### src/rtl/mem_load_unit_pkg.sv
// Shared load/store width codes, load FSM states and error causes.
// Also imported by the store mask generator.
package mem_load_unit_pkg;

  localparam logic [2:0] WIDTH_NONE = 3'b000;
  localparam logic [2:0] WIDTH_D    = 3'b001;
  localparam logic [2:0] WIDTH_W    = 3'b010;
  localparam logic [2:0] WIDTH_H    = 3'b011;
  localparam logic [2:0] WIDTH_B    = 3'b100;
  localparam logic [2:0] WIDTH_WU   = 3'b101;
  localparam logic [2:0] WIDTH_HU   = 3'b110;
  localparam logic [2:0] WIDTH_BU   = 3'b111;

  localparam logic ERR_MISALIGN = 1'b0;
  localparam logic ERR_TIMEOUT  = 1'b1;

  typedef enum logic [2:0] {
    S_IDLE,
    S_REQ,
    S_WAIT,
    S_DONE,
    S_ERR
  } ld_state_e;

  function automatic logic misaligned(
    input logic [2:0] w,
    input logic [2:0] off
  );
    logic m;
    m = 1'b0;
    unique case (w)
      WIDTH_D:           m = off != 3'b000;
      WIDTH_W, WIDTH_WU: m = off[1:0] != 2'b00;
      WIDTH_H, WIDTH_HU: m = off[0];
      default:           m = 1'b0;
    endcase
    return m;
  endfunction

endpackage

### src/rtl/mem_load_unit_if.sv
// Pipeline request/result and data-memory read port of the load unit.
// slave = load unit side, master = pipeline + memory side.
interface mem_load_unit_if;

  logic        ld_valid;
  logic [63:0] ld_addr;
  logic [2:0]  memdata_width;
  logic        busy;
  logic        mem_req;
  logic [63:0] mem_addr;
  logic        mem_gnt;
  logic        mem_rvalid;
  logic [63:0] mem_rdata;
  logic        ld_done;
  logic [63:0] ld_data;
  logic        ld_err;
  logic        ld_err_cause;

  modport slave (
    input  ld_valid, ld_addr, memdata_width,
    input  mem_gnt, mem_rvalid, mem_rdata,
    output busy, mem_req, mem_addr,
    output ld_done, ld_data, ld_err, ld_err_cause
  );

  modport master (
    output ld_valid, ld_addr, memdata_width,
    output mem_gnt, mem_rvalid, mem_rdata,
    input  busy, mem_req, mem_addr,
    input  ld_done, ld_data, ld_err, ld_err_cause
  );

endinterface

### src/rtl/mem_load_unit_load_extract.sv
// Selects the addressed field of an aligned doubleword and
// sign- or zero-extends it to 64 bits.
module load_extract
  import mem_load_unit_pkg::*;
(
  input  logic [63:0] rdata,
  input  logic [2:0]  offset,
  input  logic [2:0]  width,
  output logic [63:0] data
);

  logic [7:0]  b;
  logic [15:0] h;
  logic [31:0] w;

  assign b = 8'(rdata >> {offset, 3'b000});
  assign h = 16'(rdata >> {offset[2:1], 4'b0000});
  assign w = 32'(rdata >> {offset[2], 5'b00000});

  always_comb begin
    data = '0;
    unique case (width)
      WIDTH_D:  data = rdata;
      WIDTH_W:  data = {{32{w[31]}}, w};
      WIDTH_WU: data = {32'b0, w};
      WIDTH_H:  data = {{48{h[15]}}, h};
      WIDTH_HU: data = {48'b0, h};
      WIDTH_B:  data = {{56{b[7]}}, b};
      WIDTH_BU: data = {56'b0, b};
      default:  data = '0;
    endcase
  end

endmodule

### src/rtl/mem_load_unit.sv
// Memory-stage load unit: one aligned 8-byte read per load,
// field extraction, misalign and timeout reporting.
module mem_load_unit
  import mem_load_unit_pkg::*;
#(
  parameter int TIMEOUT = 16,
  parameter int CNT_W   = 5
) (
  input  logic            clk,
  input  logic            rstn,
  mem_load_unit_if.slave  bus
);

  localparam logic [CNT_W-1:0] TMO = CNT_W'(TIMEOUT);

  ld_state_e        state_q;
  logic [2:0]       off_q;
  logic [2:0]       wid_q;
  logic [60:0]      base_q;
  logic [CNT_W-1:0] cnt_q;
  logic [CNT_W-1:0] cnt_d;
  logic             busy_q;
  logic             req_q;
  logic             done_q;
  logic             err_q;
  logic             cause_q;
  logic [63:0]      data_q;
  logic [63:0]      data_d;

  assign cnt_d = cnt_q + CNT_W'(1);

  load_extract u_extract (
    .rdata  (bus.mem_rdata),
    .offset (off_q),
    .width  (wid_q),
    .data   (data_d)
  );

  always_ff @(posedge clk) begin
    if (!rstn) begin
      state_q <= S_IDLE;
      off_q   <= '0;
      wid_q   <= WIDTH_NONE;
      base_q  <= '0;
      cnt_q   <= '0;
      busy_q  <= 1'b0;
      req_q   <= 1'b0;
      done_q  <= 1'b0;
      err_q   <= 1'b0;
      cause_q <= 1'b0;
      data_q  <= '0;
    end else begin
      done_q <= 1'b0;
      err_q  <= 1'b0;
      unique case (state_q)
        S_IDLE: begin
          if (bus.ld_valid &&
              bus.memdata_width != WIDTH_NONE) begin
            off_q  <= bus.ld_addr[2:0];
            wid_q  <= bus.memdata_width;
            base_q <= bus.ld_addr[63:3];
            cnt_q  <= '0;
            busy_q <= 1'b1;
            if (misaligned(bus.memdata_width,
                           bus.ld_addr[2:0])) begin
              state_q <= S_ERR;
              err_q   <= 1'b1;
              cause_q <= ERR_MISALIGN;
            end else begin
              state_q <= S_REQ;
              req_q   <= 1'b1;
            end
          end
        end
        S_REQ: begin
          if (bus.mem_gnt) begin
            state_q <= S_WAIT;
            req_q   <= 1'b0;
          end
        end
        S_WAIT: begin
          cnt_q <= cnt_d;
          // data arriving on the expiry cycle still completes
          if (bus.mem_rvalid) begin
            state_q <= S_DONE;
            data_q  <= data_d;
            done_q  <= 1'b1;
          end else if (cnt_d == TMO) begin
            state_q <= S_ERR;
            err_q   <= 1'b1;
            cause_q <= ERR_TIMEOUT;
          end
        end
        S_DONE, S_ERR: begin
          state_q <= S_IDLE;
          busy_q  <= 1'b0;
        end
        default: begin
          state_q <= S_IDLE;
          busy_q  <= 1'b0;
          req_q   <= 1'b0;
        end
      endcase
    end
  end

  assign bus.busy         = busy_q;
  assign bus.mem_req      = req_q;
  assign bus.mem_addr     = {base_q, 3'b000};
  assign bus.ld_done      = done_q;
  assign bus.ld_data      = data_q;
  assign bus.ld_err       = err_q;
  assign bus.ld_err_cause = cause_q;

endmodule

### src/flat_wrapper.sv
// flat-port wrapper written by rule: the top's interface ports become plain ports
module mem_load_unit_flat import mem_load_unit_pkg::*;
#(
  parameter int TIMEOUT = 16,
  parameter int CNT_W   = 5
)
  (clk, rstn, bus_ld_valid, bus_ld_addr, bus_memdata_width, bus_mem_gnt, bus_mem_rvalid, bus_mem_rdata, bus_busy, bus_mem_req, bus_mem_addr, bus_ld_done, bus_ld_data, bus_ld_err, bus_ld_err_cause);
  mem_load_unit_if bus_i ();
  input  logic clk;
  input  logic rstn;
  input wire logic [$bits(bus_i.ld_valid)-1:0] bus_ld_valid;
  input wire logic [$bits(bus_i.ld_addr)-1:0] bus_ld_addr;
  input wire logic [$bits(bus_i.memdata_width)-1:0] bus_memdata_width;
  input wire logic [$bits(bus_i.mem_gnt)-1:0] bus_mem_gnt;
  input wire logic [$bits(bus_i.mem_rvalid)-1:0] bus_mem_rvalid;
  input wire logic [$bits(bus_i.mem_rdata)-1:0] bus_mem_rdata;
  output wire logic [$bits(bus_i.busy)-1:0] bus_busy;
  output wire logic [$bits(bus_i.mem_req)-1:0] bus_mem_req;
  output wire logic [$bits(bus_i.mem_addr)-1:0] bus_mem_addr;
  output wire logic [$bits(bus_i.ld_done)-1:0] bus_ld_done;
  output wire logic [$bits(bus_i.ld_data)-1:0] bus_ld_data;
  output wire logic [$bits(bus_i.ld_err)-1:0] bus_ld_err;
  output wire logic [$bits(bus_i.ld_err_cause)-1:0] bus_ld_err_cause;
  assign bus_i.ld_valid = bus_ld_valid;
  assign bus_i.ld_addr = bus_ld_addr;
  assign bus_i.memdata_width = bus_memdata_width;
  assign bus_i.mem_gnt = bus_mem_gnt;
  assign bus_i.mem_rvalid = bus_mem_rvalid;
  assign bus_i.mem_rdata = bus_mem_rdata;
  assign bus_busy = bus_i.busy;
  assign bus_mem_req = bus_i.mem_req;
  assign bus_mem_addr = bus_i.mem_addr;
  assign bus_ld_done = bus_i.ld_done;
  assign bus_ld_data = bus_i.ld_data;
  assign bus_ld_err = bus_i.ld_err;
  assign bus_ld_err_cause = bus_i.ld_err_cause;
  mem_load_unit #(.TIMEOUT(TIMEOUT), .CNT_W(CNT_W)) u_core (.clk(clk), .rstn(rstn), .bus(bus_i));
endmodule
### config.mk
export PLATFORM = ihp-sg13g2
export DESIGN_NAME = mem_load_unit_flat
export DESIGN_NICKNAME = d
export VERILOG_FILES = /design/src/rtl/mem_load_unit_pkg.sv /design/src/rtl/mem_load_unit_if.sv /design/src/rtl/mem_load_unit_load_extract.sv /design/src/rtl/mem_load_unit.sv /design/src/flat_wrapper.sv
export SDC_FILE = /design/constraint.sdc
export NUM_CORES = 1
export LEC_CHECK = 0
export ABC_AREA = 1
export BUFFER_PORTS_ARGS = -buffer_cell sg13g2_buf_2
export CORE_UTILIZATION = 35
export CTS_BUF_LIST = sg13g2_buf_4
export DETAILED_ROUTE_END_ITERATION = 6
export GPL_TIMING_DRIVEN = 0
export PLACE_DENSITY = 0.64
export SLEW_MARGIN = 40
export SYNTH_ARGS = -nofsm -noshare
export SYNTH_HDL_FRONTEND = slang
export SYNTH_SLANG_ARGS = --single-unit
### constraint.sdc
create_clock -name clk -period 1.3 [get_ports clk]
set_input_delay 0.13 -clock clk [delete_from_list [all_inputs] [get_ports clk]]
set_output_delay 0.13 -clock clk [all_outputs]
set_load 0.02 [all_outputs]
; ---- Word-level counts from Yosys, hierarchy flattened
; Cells that the tools add are included.
[op_classes]
n_bitwise = 2
n_addsub = 1
reduce_logical = 18
n_shift = 3
eq_ne = 24
n_mux = 30
[ops]
columns = op, n
row1 = 64-bit one-hot mux with 7 select lines, 1
row2 = 64-bit by 6-bit >> shifter with 16-bit output, 1
row3 = 64-bit by 6-bit >> shifter with 32-bit output, 1
row4 = 64-bit by 6-bit >> shifter with 8-bit output, 1
row5 = 3-bit == test (second input constant), 7
row6 = 3-bit by 2-bit == test with 1-bit output (second input constant), 6
row7 = 1-bit two-way mux, 16
row8 = 3-bit two-way mux, 5
row9 = 5-bit one-hot mux with 2 select lines, 1
row10 = 2-bit AND reduction, 5
row11 = 3-bit by 1-bit == test with 1-bit output (second input constant), 3
row12 = 3-bit one-hot mux with 3 select lines, 1
row13 = 2-bit by 1-bit != test with 1-bit output (second input constant), 3
row14 = 2-bit != test (second input constant), 3
row15 = 1-bit one-hot mux with 2 select lines, 3
row16 = 1-bit one-hot mux with 3 select lines, 2
row17 = 3-bit nonzero test, 2
row18 = 2-bit OR reduction, 3
row19 = 5-bit by 1-bit adder with 5-bit output (second input constant), 1
row20 = 5-bit == test (second input constant), 1
row21 = 5-bit two-way mux, 1
row22 = 5-bit AND reduction, 1
row23 = 4-bit AND reduction, 1
row24 = 2-bit nonzero test, 2
row25 = 6 further kinds, 7
[word_totals]
out_inout_bits = 133
regBits = 144
inputBits = 136
elab_cells = 89

; ---- Depth between registers and ports, before layout
; Gate-level depths: netlist of the first run.
[logic_depth]
ltp_word = 9
mapped_depth = 13
ltp_nobuf = 10

; ---- By module
; Synthesis of the first run repeated with hierarchy kept, for this count alone.
[unflattened]
hier_cells = 1061
area_unflattened_um2 = 15706.9
[by_module_without_submodules]
columns = mod, area_each_um2, instances, seq_area_each_um2, cells_per_inst
row1 = mem_load_unit, 12323.4, 1, 7054.4, 675
row2 = load_extract, 3383.5, 1, 0.0, 386

; ---- Least setup slack after synthesis of the first run
; No wires, ideal clock.
[synth_timing]
path_kind = register to register
startpoint = reg u_core.off_q[2]
endpoint = reg u_core.data_q[50] (netlist: u_core.bus.ld_data[50])
required_ns = 1.182
path_stages_with_launch = 14
period_less_slack_ns = 1.159
arrival_ns = 1.041
setup_slack_ns = 0.141
path_buffers = 4
setup_ns = 0.118
path_cell_list = dfrbpq_1 > buf_16 > inv_8 > nand2_2 > nand3_1 > nand2_2 > nand2_2 > nand3_1 > buf_4 > nand3_1 > buf_8 > buf_16 > nor2b_2 > nor2b_1
[synth_via]
elab_chain_len = 2
elab_cells_between_ends = 4
cone_classes = shift (3) / mux (1)
[synth_rtl]
columns = item, line_no
row1 = from (decl), mem_load_unit.sv:17  ; logic [2:0] off_q;
row2 = from (signal assigned), mem_load_unit.sv:59  ; off_q <= bus.ld_addr[2:0];
row3 = 64-bit by 6-bit >> shifter with 8-bit output (tied with other cells), mem_load_unit_load_extract.sv:16  ; assign b = 8'(rdata >> {offset, 3'b000});
row4 = 64-bit one-hot mux with 7 select lines (*), mem_load_unit_load_extract.sv:22  ; unique case (width)
row5 = to (signal assigned), mem_load_unit.sv:86  ; data_q <= data_d;
row6 = to (decl), mem_load_unit.sv:27  ; logic [63:0] data_q;
; Every way passes the cells marked *; elsewhere a longest branch is shown, timed or not.
; A chain may end at the register's enable or synchronous reset.

; ---- Worst setup path in the final report of the first run
; Ends and elaborated chain as after synthesis.

==> results of run 1 <==
## flip-flops by register name (all words and copies together), names as in the netlist
signal                   count
u_core.base_q               61
u_core.bus.busy              1
u_core.bus.ld_data          64
u_core.bus.ld_done           1
u_core.bus.ld_err            1
u_core.bus.ld_err_cause      1
u_core.bus.mem_req           1
u_core.cnt_q                 5
u_core.off_q                 3
u_core.state_q               3
u_core.wid_q                 3
## synth_stat cells (7+ instances only)
master    count
a21oi_1     184
buf_4        12
nand3_1      24
nor2b_1      53
dfrbpq_1    144
inv_1       143
buf_8         8
buf_2        28
nor2b_2      41
buf_1        22
nor2_1       82
nand2_1      88
nand2_2      11
o21ai_1     141
nor3_1        9
nand2b_1      7
## critical path, cell delays in order (launching register included)
cell	delay (ns)
dfrbpq_2	0.22
buf_16	0.09
inv_8	0.03
nand2_2	0.03
nand2_2	0.08
nand2_2	0.05
nand3_1	0.11
nand3_1	0.09
nand3_1	0.17
buf_8	0.14
buf_16	0.08
buf_1	0.08
nor2b_2	0.06
nor2b_1	0.03
## path summary, 6_finish.rpt
| check | start | slack (ns) | endpoint | cells past startpoint |
|---|---|---|---|---|
| setup / recovery | u_core.off_q[2] | -0.08 | u_core.bus.ld_data[50] | 13 |
| hold reg to reg | u_core.base_q[41] | 0.29 | u_core.base_q[41] | 2 |
| hold / removal | bus_mem_rdata[55] | 0.04 | u_core.bus.ld_data[55] | 4 |
| setup reg to reg | u_core.off_q[2] | -0.08 | u_core.bus.ld_data[50] | 13 |
## final cells by class
| class | count | area share |
|---|---|---|
| plain buffers | 70 | 0.0483 |
| clock buffers | 49 | 0.0321 |
| clock inverters | 16 | 0.00393 |
| inverters | 149 | 0.0388 |
| multi-input cells | 659 | 0.275 |
| flip-flops and latches | 144 | 0.319 |
| tie cells | 147 | 0.0481 |
| repair buffers | 448 | 0.235 |
## per-layer routing
layer   global-route usage  share of wire  vias up
Metal5                   0         0.0010        -
Metal4             0.00332          0.043        4
Metal3               0.167           0.45      272
Metal2               0.250           0.50     4074
Metal1                   -              -     4580
## power by group through the flow
stage                     combinational [mW]  sequential, mW  clock [mW]
final                                   4.76            7.18        2.68
after global placement                  3.51            7.22           0
after CTS                               4.27            7.18        2.76
after global routing                    5.11            7.23        2.99
after detailed placement                3.71            7.24           0
after floorplan                         1.96            7.55           0
## per-stage QoR
step           hold WS, ns  utilization  total power, mW  setup TNS (ns)
2_1_floorplan        0.270            -             9.50               0
3_3_place_gp         0.275        0.443             10.7           -1.05
3_5_place_dp         0.279        0.455             11.0          -61.09
4_1_cts             0.0196        0.521             14.2           -2.28
5_1_grt            0.00359        0.540             15.3           -5.23
6_report            0.0413        0.540             14.6           -1.74
## cell usage in the layout, fill, tap and decap left out, drive strengths merged
cell type and instances:
a21o 3, a21oi 185, a221oi 1, a22oi 6
and2 2, buf 497, dfrbpq 144, dlygate4sd3 70
inv 165, nand2 99, nand2b 7, nand3 24
nor2 85, nor2b 94, nor3 9, nor4 3
o21ai 141, tiehi 144, tielo 3
## cell families (layout without fill, tap and decap cells)
| kind of cell | count (synthesis) | count (layout) | share of synthesized area |
|---|---|---|---|
| compound gates | 336 | 336 | 0.209 |
| buf+inv | 223 | 732 | 0.122 |
| flops | 144 | 144 | 0.478 |
| other cells | 2 | 147 | 0.000984 |
| simple gates | 323 | 323 | 0.190 |
## timing repair
item / CTS / global route
endpoints found under the hold margin: 70 / 0
hold buffers: 70 / 0
setup buffers: 30 / 23
pin swaps: 14 / 31
gates resized for setup: 120 / 92
endpoints found under the setup margin: 134 / 128
==> impl_metrics.json, run 1 <==
{
  "multi_input_area_sq_um": 6100,
  "numCtsBuffers": 49,
  "maxCapViolations": 0,
  "p_sw_frac": 0.275,
  "routed-wl-metal3_um": 20900,
  "synth-main-ff-cell": "dfrbpq_1",
  "layout.nets": 1804,
  "grtUsageTotal": 0.103,
  "via_count": 8930,
  "clk_pin_slew_ns": 0.04,
  "tap_cells": 0,
  "min_path_type": "in2reg",
  "netlist_instances": 1028,
  "hold_viol_final": 0,
  "hpwl_um": 35500,
  "grt_pass1_wl_um": 66700,
  "ys_warn_count": 1,
  "placed_cell_area_sq_um": 18700,
  "area_delta_synth_final_pct": 50.3,
  "slew_violations": 0,
  "skew_ns": 0.0255,
  "cts.sinks": 144,
  "metal4_length_um": 1980,
  "p_int_mw": 10.6,
  "yosysSeqAreaShare": 0.478,
  "drt_iter0_drc": 566,
  "antenna_cells": 0,
  "ir_worst_vdd_mv": 15.0,
  "synth_cell_types": 29,
  "io_pins": 269,
  "clock_tree.root_cell": "buf_4",
  "die_w_um": 240,
  "synth_area_leaders": "dfrbpq_1, a21oi_1, o21ai_1",
  "port_buffers": 264,
  "grt_max_degree": 17,
  "worst_slack_ns": -0.0778,
  "tightest_slew_ns": 0.291,
  "slew_headroom": 0.884,
  "antenna_found_initial": 0,
  "cp.required_ns": 1.58,
  "viasPerCell": 5.31,
  "syn_area_sq_um": 14800,
  "dr.pass1.iters": 4,
  "power_density_nw_per_um2": 660,
  "avgSynthCellArea_sq_um": 14.4,
  "dp.cells": 1503,
  "core_sq_um": 41100,
  "ys_seq_elements": 144,
  "setup_viol": 33,
  "rsz0062_at_grt": "true",
  "arrival_ns": 1.65,
  "overflow": 0,
  "combPwrFrac": 0.326,
  "synth_top_area_frac": 0.478,
  "p_sw_mw": 4.02,
  "power_frac_seq": 0.491,
  "die_height_um": 240,
  "wl_per_cell_um": 27.4,
  "dieArea_sq_um": 57700,
  "place.gp.congestion": 0.612,
  "instances_no_fill": 1682,
  "min_period_over_period": 1.06,
  "cp_max_fo": 6,
  "wl_um": 46100,
  "drv_fanout": 1,
  "critPathKind": "reg2reg",
  "initial_core_util": 0.359,
  "clock_latency_ns": 0.40,
  "yosysTopAreaCell": "dfrbpq_1",
  "outcome": "finished with violations",
  "period_needed_ns": 1.38,
  "fmax_mhz": 726,
  "violations": "fanout limit, setup timing",
  "critPathCaptureType": "flop",
  "drive_gt1_frac": 0.317,
  "fill_cells": 2371,
  "h-tree-depth": 5,
  "drt-metal2-wl_um": 23100,
  "grt_pass1_vias": 9064,
  "ant_nets": 0,
  "place_ws_ns": -0.596,
  "cts_buffer_depth": 3,
  "cts_tree": "done",
  "p_leak_nw": 1330,
  "final_cell_area_sq_um": 22200,
  "p_clk_frac": 0.183,
  "startpoint_type": "flop",
  "drc": 0,
  "regArea_sq_um": 7070,
  "num_rows": 53
}
No activity file was read; power rests on OpenSTA's default activity.
==> run 2: changes to the inputs <==
Settings changed: PLACE_DENSITY 0.64 to 0.63, SYNTH_HIERARCHICAL from default to 1.
==> run 2 against run 1 <==
Compared with the run above:
- the flow still finishes with violations (fanout limit, setup timing)
- cell area grew 5.4%
- sequential power grew 9.2%
- cell count up 3.6%
- maximum frequency down 14%
- critical endpoint is now u_core/bus.ld_data[31]
==> impl_metrics.json, run 2 <==
{
  "outcome": "finished with violations",
  "violations": "fanout limit, setup timing",
  "yosysSeqAreaShare": 0.449,
  "fmax_mhz": 624,
  "place.gp.congestion": 0.589,
  "viasPerCell": 5.54,
  "drive_gt1_frac": 0.317,
  "wl_per_cell_um": 28.8,
  "cp_max_fo": 6,
  "critical-path-max-stage-delay_ns": 0.21,
  "yosysMostFrequentCell": "inv_1",
  "cts.sinks": 144,
  "grtUsageTotal": 0.106,
  "setup_viol": 64,
  "rsz0062_at_grt": "true",
  "fill_cells": 2523,
  "holdPathStages": 3,
  "clock_tree.root_cell": "buf_4",
  "h-tree-depth": 5,
  "path_delay_family": "buffers and inverters",
  "via_count": 9657,
  "cp.required_ns": 1.58,
  "min_period_over_period": 1.23,
  "path_cells": "buf_8 -> buf_16 -> nand2_2 -> nand3_1 -> nand2_2 -> nand2_2 -> nand3_1 -> buf_8 -> buf_16 -> buf_16 -> buf_16 -> buf_1 -> nand4_1 -> o21ai_1 -> a21oi_1",
  "drt_iter0_drc": 666,
  "drv_fanout": 1,
  "yosysTopAreaCell": "dfrbpq_1",
  "clk_pin_slew_ns": 0.04,
  "numCtsBuffers": 49,
  "cts_tree": "done",
  "startpoint_type": "flop",
  "rr_worst_depth": 15,
  "netlist_instances": 1061,
  "drc": 0,
  "largest_register_ffs": 64,
  "ant_nets": 0,
  "critPathCaptureType": "flop",
  "slew_violations": 0,
  "finalPower_mw": 17.9,
  "synth-main-ff-cell": "dfrbpq_1",
  "dr.pass1.iters": 4,
  "power_density_nw_per_um2": 768,
  "die_height_um": 247,
  "crit_top_cell": "buf_16",
  "grt_pass1_vias": 9785,
  "period_needed_ns": 1.60,
  "critPathBufInv": 7,
  "critPathKind": "reg2reg",
  "final_common_cell": "buf_2",
  "worstSetupPathDepth": 15,
  "grt_pass1_wl_um": 72400,
  "avgSynthCellArea_sq_um": 14.8,
  "overflow": 0,
  "synth_top_area_frac": 0.449,
  "tightest_slew_ns": 0.361,
  "p_leak_nw": 1470,
  "area_delta_synth_final_pct": 48.7,
  "tap_cells": 0,
  "yosys-top-cells-count": "inv_1, o21ai_1, nand2_1, dfrbpq_1, a21oi_1",
  "num_rows": 55,
  "ys_warn_count": 5,
  "grt_max_degree": 17,
  "hold_viol_final": 0,
  "antenna_found_initial": 0,
  "wl_um": 50200,
  "die_w_um": 247,
  "mostFrequentLayoutCells": "buf_2, inv_1, o21ai_1, tiehi, nand2_1",
  "slew_headroom": 0.856,
  "core_sq_um": 43900,
  "multi_input_area_sq_um": 6220,
  "initial_core_util": 0.358,
  "maxCapViolations": 0,
  "hold-worst-slack_ns": 0.0196,
  "setup_tns_ns": -11.69,
  "synth_cell_types": 27,
  "antenna_cells": 0,
  "layout.nets": 1864,
  "clock_latency_ns": 0.40,
  "port_buffers": 264,
  "hpwl_um": 38200,
  "ys_seq_elements": 144,
  "syn_area_sq_um": 15700,
  "arrival_ns": 1.89,
  "min_path_type": "in2reg",
  "io_pins": 269,
  "dieArea_sq_um": 60900,
  "worst_slack_ns": -0.303,
  "critical_path.slowest_cell": "dfrbpq_2",
  "final_core_util": 0.532,
  "skew_ns": 0.00971,
  "regArea_sq_um": 7070,
  "ir_worst_vdd_mv": 27.5,
  "cts_buffer_depth": 3,
  "synth_area_leaders": "dfrbpq_1, o21ai_1, nand2_1"
}
[run 2: changes by cell type after synthesis, sizes merged, moves of 2 or more]
cell / previous run / this run
nor4: 3 / 0
o21ai: 141 / 159
a22oi: 6 / 10
nor2: 85 / 37
nand2: 99 / 160
buf: 74 / 83
nand4: 0 / 50
a21oi: 185 / 165
nor2b: 94 / 5
inv: 149 / 176
nand2b: 7 / 38
nor3: 9 / 3
and2: 2 / 0
[run 2: logic make-up (layout without fill, tap and decap cells)]
family	Yosys count	after routing	share of synthesized area
AO/OA/AOI/OAI	336	336	0.218
buffers and inverters	259	795	0.160
other	2	147	0.000924
flip-flops	144	144	0.449
AND/OR/NAND/NOR	320	320	0.172
[run 2: final timing paths]
path	start	end	slack [ns]
worst max register to register	u_core/off_q[2]	u_core/bus.ld_data[31]	-0.30
worst min register to register	u_core/bus.ld_data[18]	u_core/bus.ld_data[18]	0.29
worst max-delay path	u_core/off_q[2]	u_core/bus.ld_data[31]	-0.30
worst min-delay path	rstn	u_core/cnt_q[4]	0.02
[run 2: where the power goes]
group          switching, mW  internal [mW]
clock                   1.29           1.41
sequential             0.396           7.44
combinational           3.95           3.44
[run 2: final cells by class]
class | count | share of cell area
Buffer | 82 | 0.0712
Clock buffer | 49 | 0.0305
Clock inverter | 16 | 0.00373
Inverter | 176 | 0.0428
Multi-Input combinational cell | 656 | 0.266
Sequential cell | 144 | 0.303
Tie cell | 147 | 0.0457
Timing Repair Buffer | 472 | 0.237
[run 2: repair_timing]
action                                 CTS  global route
pin swaps                               88            65
resized for setup                      134            58
setup buffers                           63            11
setup endpoints to repair              136           115
cloned                                   0             0
hold buffers                            68             0
endpoints found under the hold margin   69             0
[run 2: per-stage QoR]
| stage | area (sq um) | instances | setup slack (ns) |
|---|---|---|---|
| 5_1_grt | 23400 | 1742 | -0.402 |
| 3_5_place_dp | 19700 | 1549 | -1.13 |
| 4_1_cts | 22900 | 1739 | -0.255 |
| 3_3_place_gp | 19200 | 1470 | -0.213 |
| 2_1_floorplan | 16800 | 1206 | 0.164 |
| 6_report | 23400 | 1742 | -0.303 |
[run 2: per-layer routing]
| metal | routed length, um | GRT usage | part of all wire |
|---|---|---|---|
| Metal4 | 4620 | 0.0167 | 0.092 |
| Metal5 | 189 | 0.000340 | 0.0038 |
| Metal3 | 23100 | 0.175 | 0.46 |
| Metal2 | 22300 | 0.240 | 0.44 |
[run 2: worst min-delay path, delay by kind of cell]
family                 cells  cell delay (ns)
buffers and inverters      2             0.20
AO/OA/AOI/OAI              1             0.05
==> run 3: changes to the inputs <==
Settings changed: ABC_AREA 1 to 0, PLACE_DENSITY 0.63 to default.
Clock period 1.3 ns to 2 ns, I/O delays scaled along.
==> run 3 against run 2 <==
Compared with the run above:
- the flow finishes with violations (fanout limit)
- clock power decreased by 35%
- via count is 8.4% lower
- power shrank 61%
- sequential share of layout area grew 3.7 points
- cell count decreased by 12%
- first-iteration DRC count down 13%
- critical path depth decreased by 4
- maximum frequency decreased by 15%
- combinational power shrank 83%
- critical path type unchanged
- largest cell class is now sequential cells
==> impl_metrics.json, run 3 <==
{
  "final_cell_area_sq_um": 20800,
  "grt_max_degree": 17,
  "area_delta_synth_final_pct": 39.7,
  "critical_path.slowest_cell": "dfrbpq_2",
  "instances_no_fill": 1537,
  "num_rows": 54,
  "rsz0062_at_grt": "false",
  "clock_latency_ns": 0.41,
  "slew_violations": 0,
  "setup_viol": 0,
  "hold_viol_final": 0,
  "ys_seq_elements": 144,
  "mostFrequentLayoutCells": "buf_2, nand2_1, a21oi_1, tiehi, dfrbpq_1",
  "fmax_mhz": 533,
  "startpoint_type": "flop",
  "clk_pin_slew_ns": 0.04,
  "synth_area_leaders": "dfrbpq_1, nand2_1, a21oi_1",
  "initial_core_util": 0.354,
  "drive_gt1_frac": 0.252,
  "synth_top_area_frac": 0.474,
  "yosysMostFrequentCell": "nand2_1",
  "via_count": 8841,
  "drv_fanout": 1,
  "skew_ns": 0.0207,
  "ir_worst_vdd_mv": 3.81,
  "core_sq_um": 42000,
  "avgSynthCellArea_sq_um": 16.2,
  "hpwl_um": 38700,
  "period_needed_ns": 1.87,
  "cp_max_fo": 8,
  "place.gp.congestion": 0.600,
  "tightest_slew_ns": 0.302,
  "placed_cell_area_sq_um": 18900,
  "layout.nets": 1659,
  "die_height_um": 241,
  "critPathCaptureType": "flop",
  "cts_buffer_depth": 3,
  "cp.required_ns": 2.26,
  "netlist_instances": 921,
  "h-tree-depth": 5,
  "clock_tree.root_cell": "buf_4",
  "outcome": "finished with violations",
  "critical-path-max-stage-delay_ns": 0.24,
  "min_period_over_period": 0.937,
  "wl_um": 49000,
  "synth_cell_types": 36,
  "violations": "fanout limit",
  "post_cts.repair.setup_buffers": 0,
  "slew_headroom": 0.880,
  "overflow": 0,
  "numCtsBuffers": 49,
  "critPathKind": "reg2reg",
  "ys_warn_count": 5,
  "grt_pass1_wl_um": 70000,
  "yosysSeqAreaShare": 0.474,
  "power_density_nw_per_um2": 340,
  "syn_area_sq_um": 14900,
  "min_path_type": "in2reg",
  "antenna_found_initial": 0,
  "yosysTopAreaCell": "dfrbpq_1",
  "path_delay_family": "buffers and inverters",
  "dieArea_sq_um": 58200,
  "cts.sinks": 144,
  "setup_tns_ns": 0,
  "tap_cells": 0,
  "largest_register_ffs": 64,
  "cts_tree": "done",
  "yosys-top-cells-count": "nand2_1, a21oi_1, dfrbpq_1, nand3_1, buf_1",
  "viasPerCell": 5.75,
  "io_pins": 269,
  "die_w_um": 241,
  "synth-main-ff-cell": "dfrbpq_1",
  "port_buffers": 263,
  "drt_iter0_drc": 581,
  "maxCapViolations": 0,
  "drc": 0,
  "critPathBufInv": 6,
  "p_leak_nw": 1440,
  "ant_nets": 0,
  "wl_per_cell_um": 31.9,
  "antenna_cells": 0,
  "grt_pass1_vias": 9003,
  "dr.pass1.iters": 5,
  "path_cells": "buf_4 -> buf_2 -> inv_2 -> buf_1 -> a21oi_2 -> buf_2 -> buf_1 -> a22oi_1 -> nand2_1 -> nand3_1 -> a21oi_1",
  "final_common_cell": "buf_2",
  "arrival_ns": 2.14,
  "dp.cells": 1405,
  "grtUsageTotal": 0.109
}
-- run 3: cell count changes after synthesis, moves of 26 or more --
cell,previous run,this run
nand2_1,150,220
a21oi_1,100,156
nand2b_1,38,8
mux2_1,0,26
inv_1,167,11
a21o_1,2,32
nand4_1,50,4
nand3_1,25,80
a21oi_2,65,1
o21ai_1,159,17
-- run 3: path summary, 6_finish.rpt --
check | start | to | slack (ns) | depth (start not counted)
setup / recovery | u_core/off_q[2] | u_core/bus.ld_data[27] | 0.13 | 11
hold / removal | bus_ld_valid | u_core/state_q[0] | 0.04 | 3
setup reg to reg | u_core/off_q[2] | u_core/bus.ld_data[27] | 0.13 | 11
hold reg to reg | u_core/bus.ld_data[62] | u_core/bus.ld_data[62] | 0.30 | 2
-- run 3: repair_timing --
item	4_1_cts	5_1_grt
hold endpoints to repair	66	1
resized for setup	2	11
pin swaps	0	1
hold buffers	66	1
setup endpoints to repair	40	48
cloned	0	0
-- run 3: per-stage QoR --
stage / hold slack, ns / setup slack, ns / power, mW / util
floorplan: 0.280 / 0.773 / 4.80 / -
global placement: 0.285 / 0.457 / 5.17 / 0.436
detailed placement: 0.286 / -0.111 / 5.25 / 0.449
CTS: 0.00539 / 0.0219 / 7.08 / 0.494
global route: 0.0115 / 0.00996 / 7.35 / 0.495
finish: 0.0368 / 0.125 / 7.08 / 0.495
-- run 3: cell families after synthesis --
| group | after synthesis | synth area share |
|---|---|---|
| flops | 144 | 0.474 |
| mux | 41 | 0.0700 |
| simple gates | 388 | 0.212 |
| compound gates | 243 | 0.163 |
| buf+inv | 102 | 0.0795 |
| xor+xnor | 1 | 0.000974 |
| other cells | 2 | 0.000974 |
-- run 3: layer usage --
metal / part of all wire / wire, um / vias up / global-route usage
Metal5: 0.0024 / 120 / - / 0
Metal4: 0.070 / 3450 / 17 / 0.0148
Metal1: - / - / 4388 / -
Metal2: 0.48 / 23400 / 4061 / 0.256
Metal3: 0.45 / 22100 / 375 / 0.174
-- run 3: report_power, final --
group          switching, mW  total [mW]  internal (mW)
registers             0.0471        4.09           4.04
clock network          0.837        1.76          0.919
logic                  0.668        1.24          0.567
total                   1.55        7.08           5.53
-- run 3: final cells by class --
cell class	instances	area, sq um
Sequential cell	144	7060
Timing Repair Buffer	406	4060
Fill cell	2510	21200
Clock inverter	16	87.1
Clock buffer	49	711
Tie cell	147	1070
Multi-Input combinational cell	673	6640
Inverter	12	68.9
Buffer	90	1120
-- run 3: worst min-delay path, delay by kind of cell --
family / cells / cell delay (ns)
AO/OA/AOI/OAI: 1 / 0.07
buffers and inverters: 1 / 0.06
AND/OR/NAND/NOR: 1 / 0.06
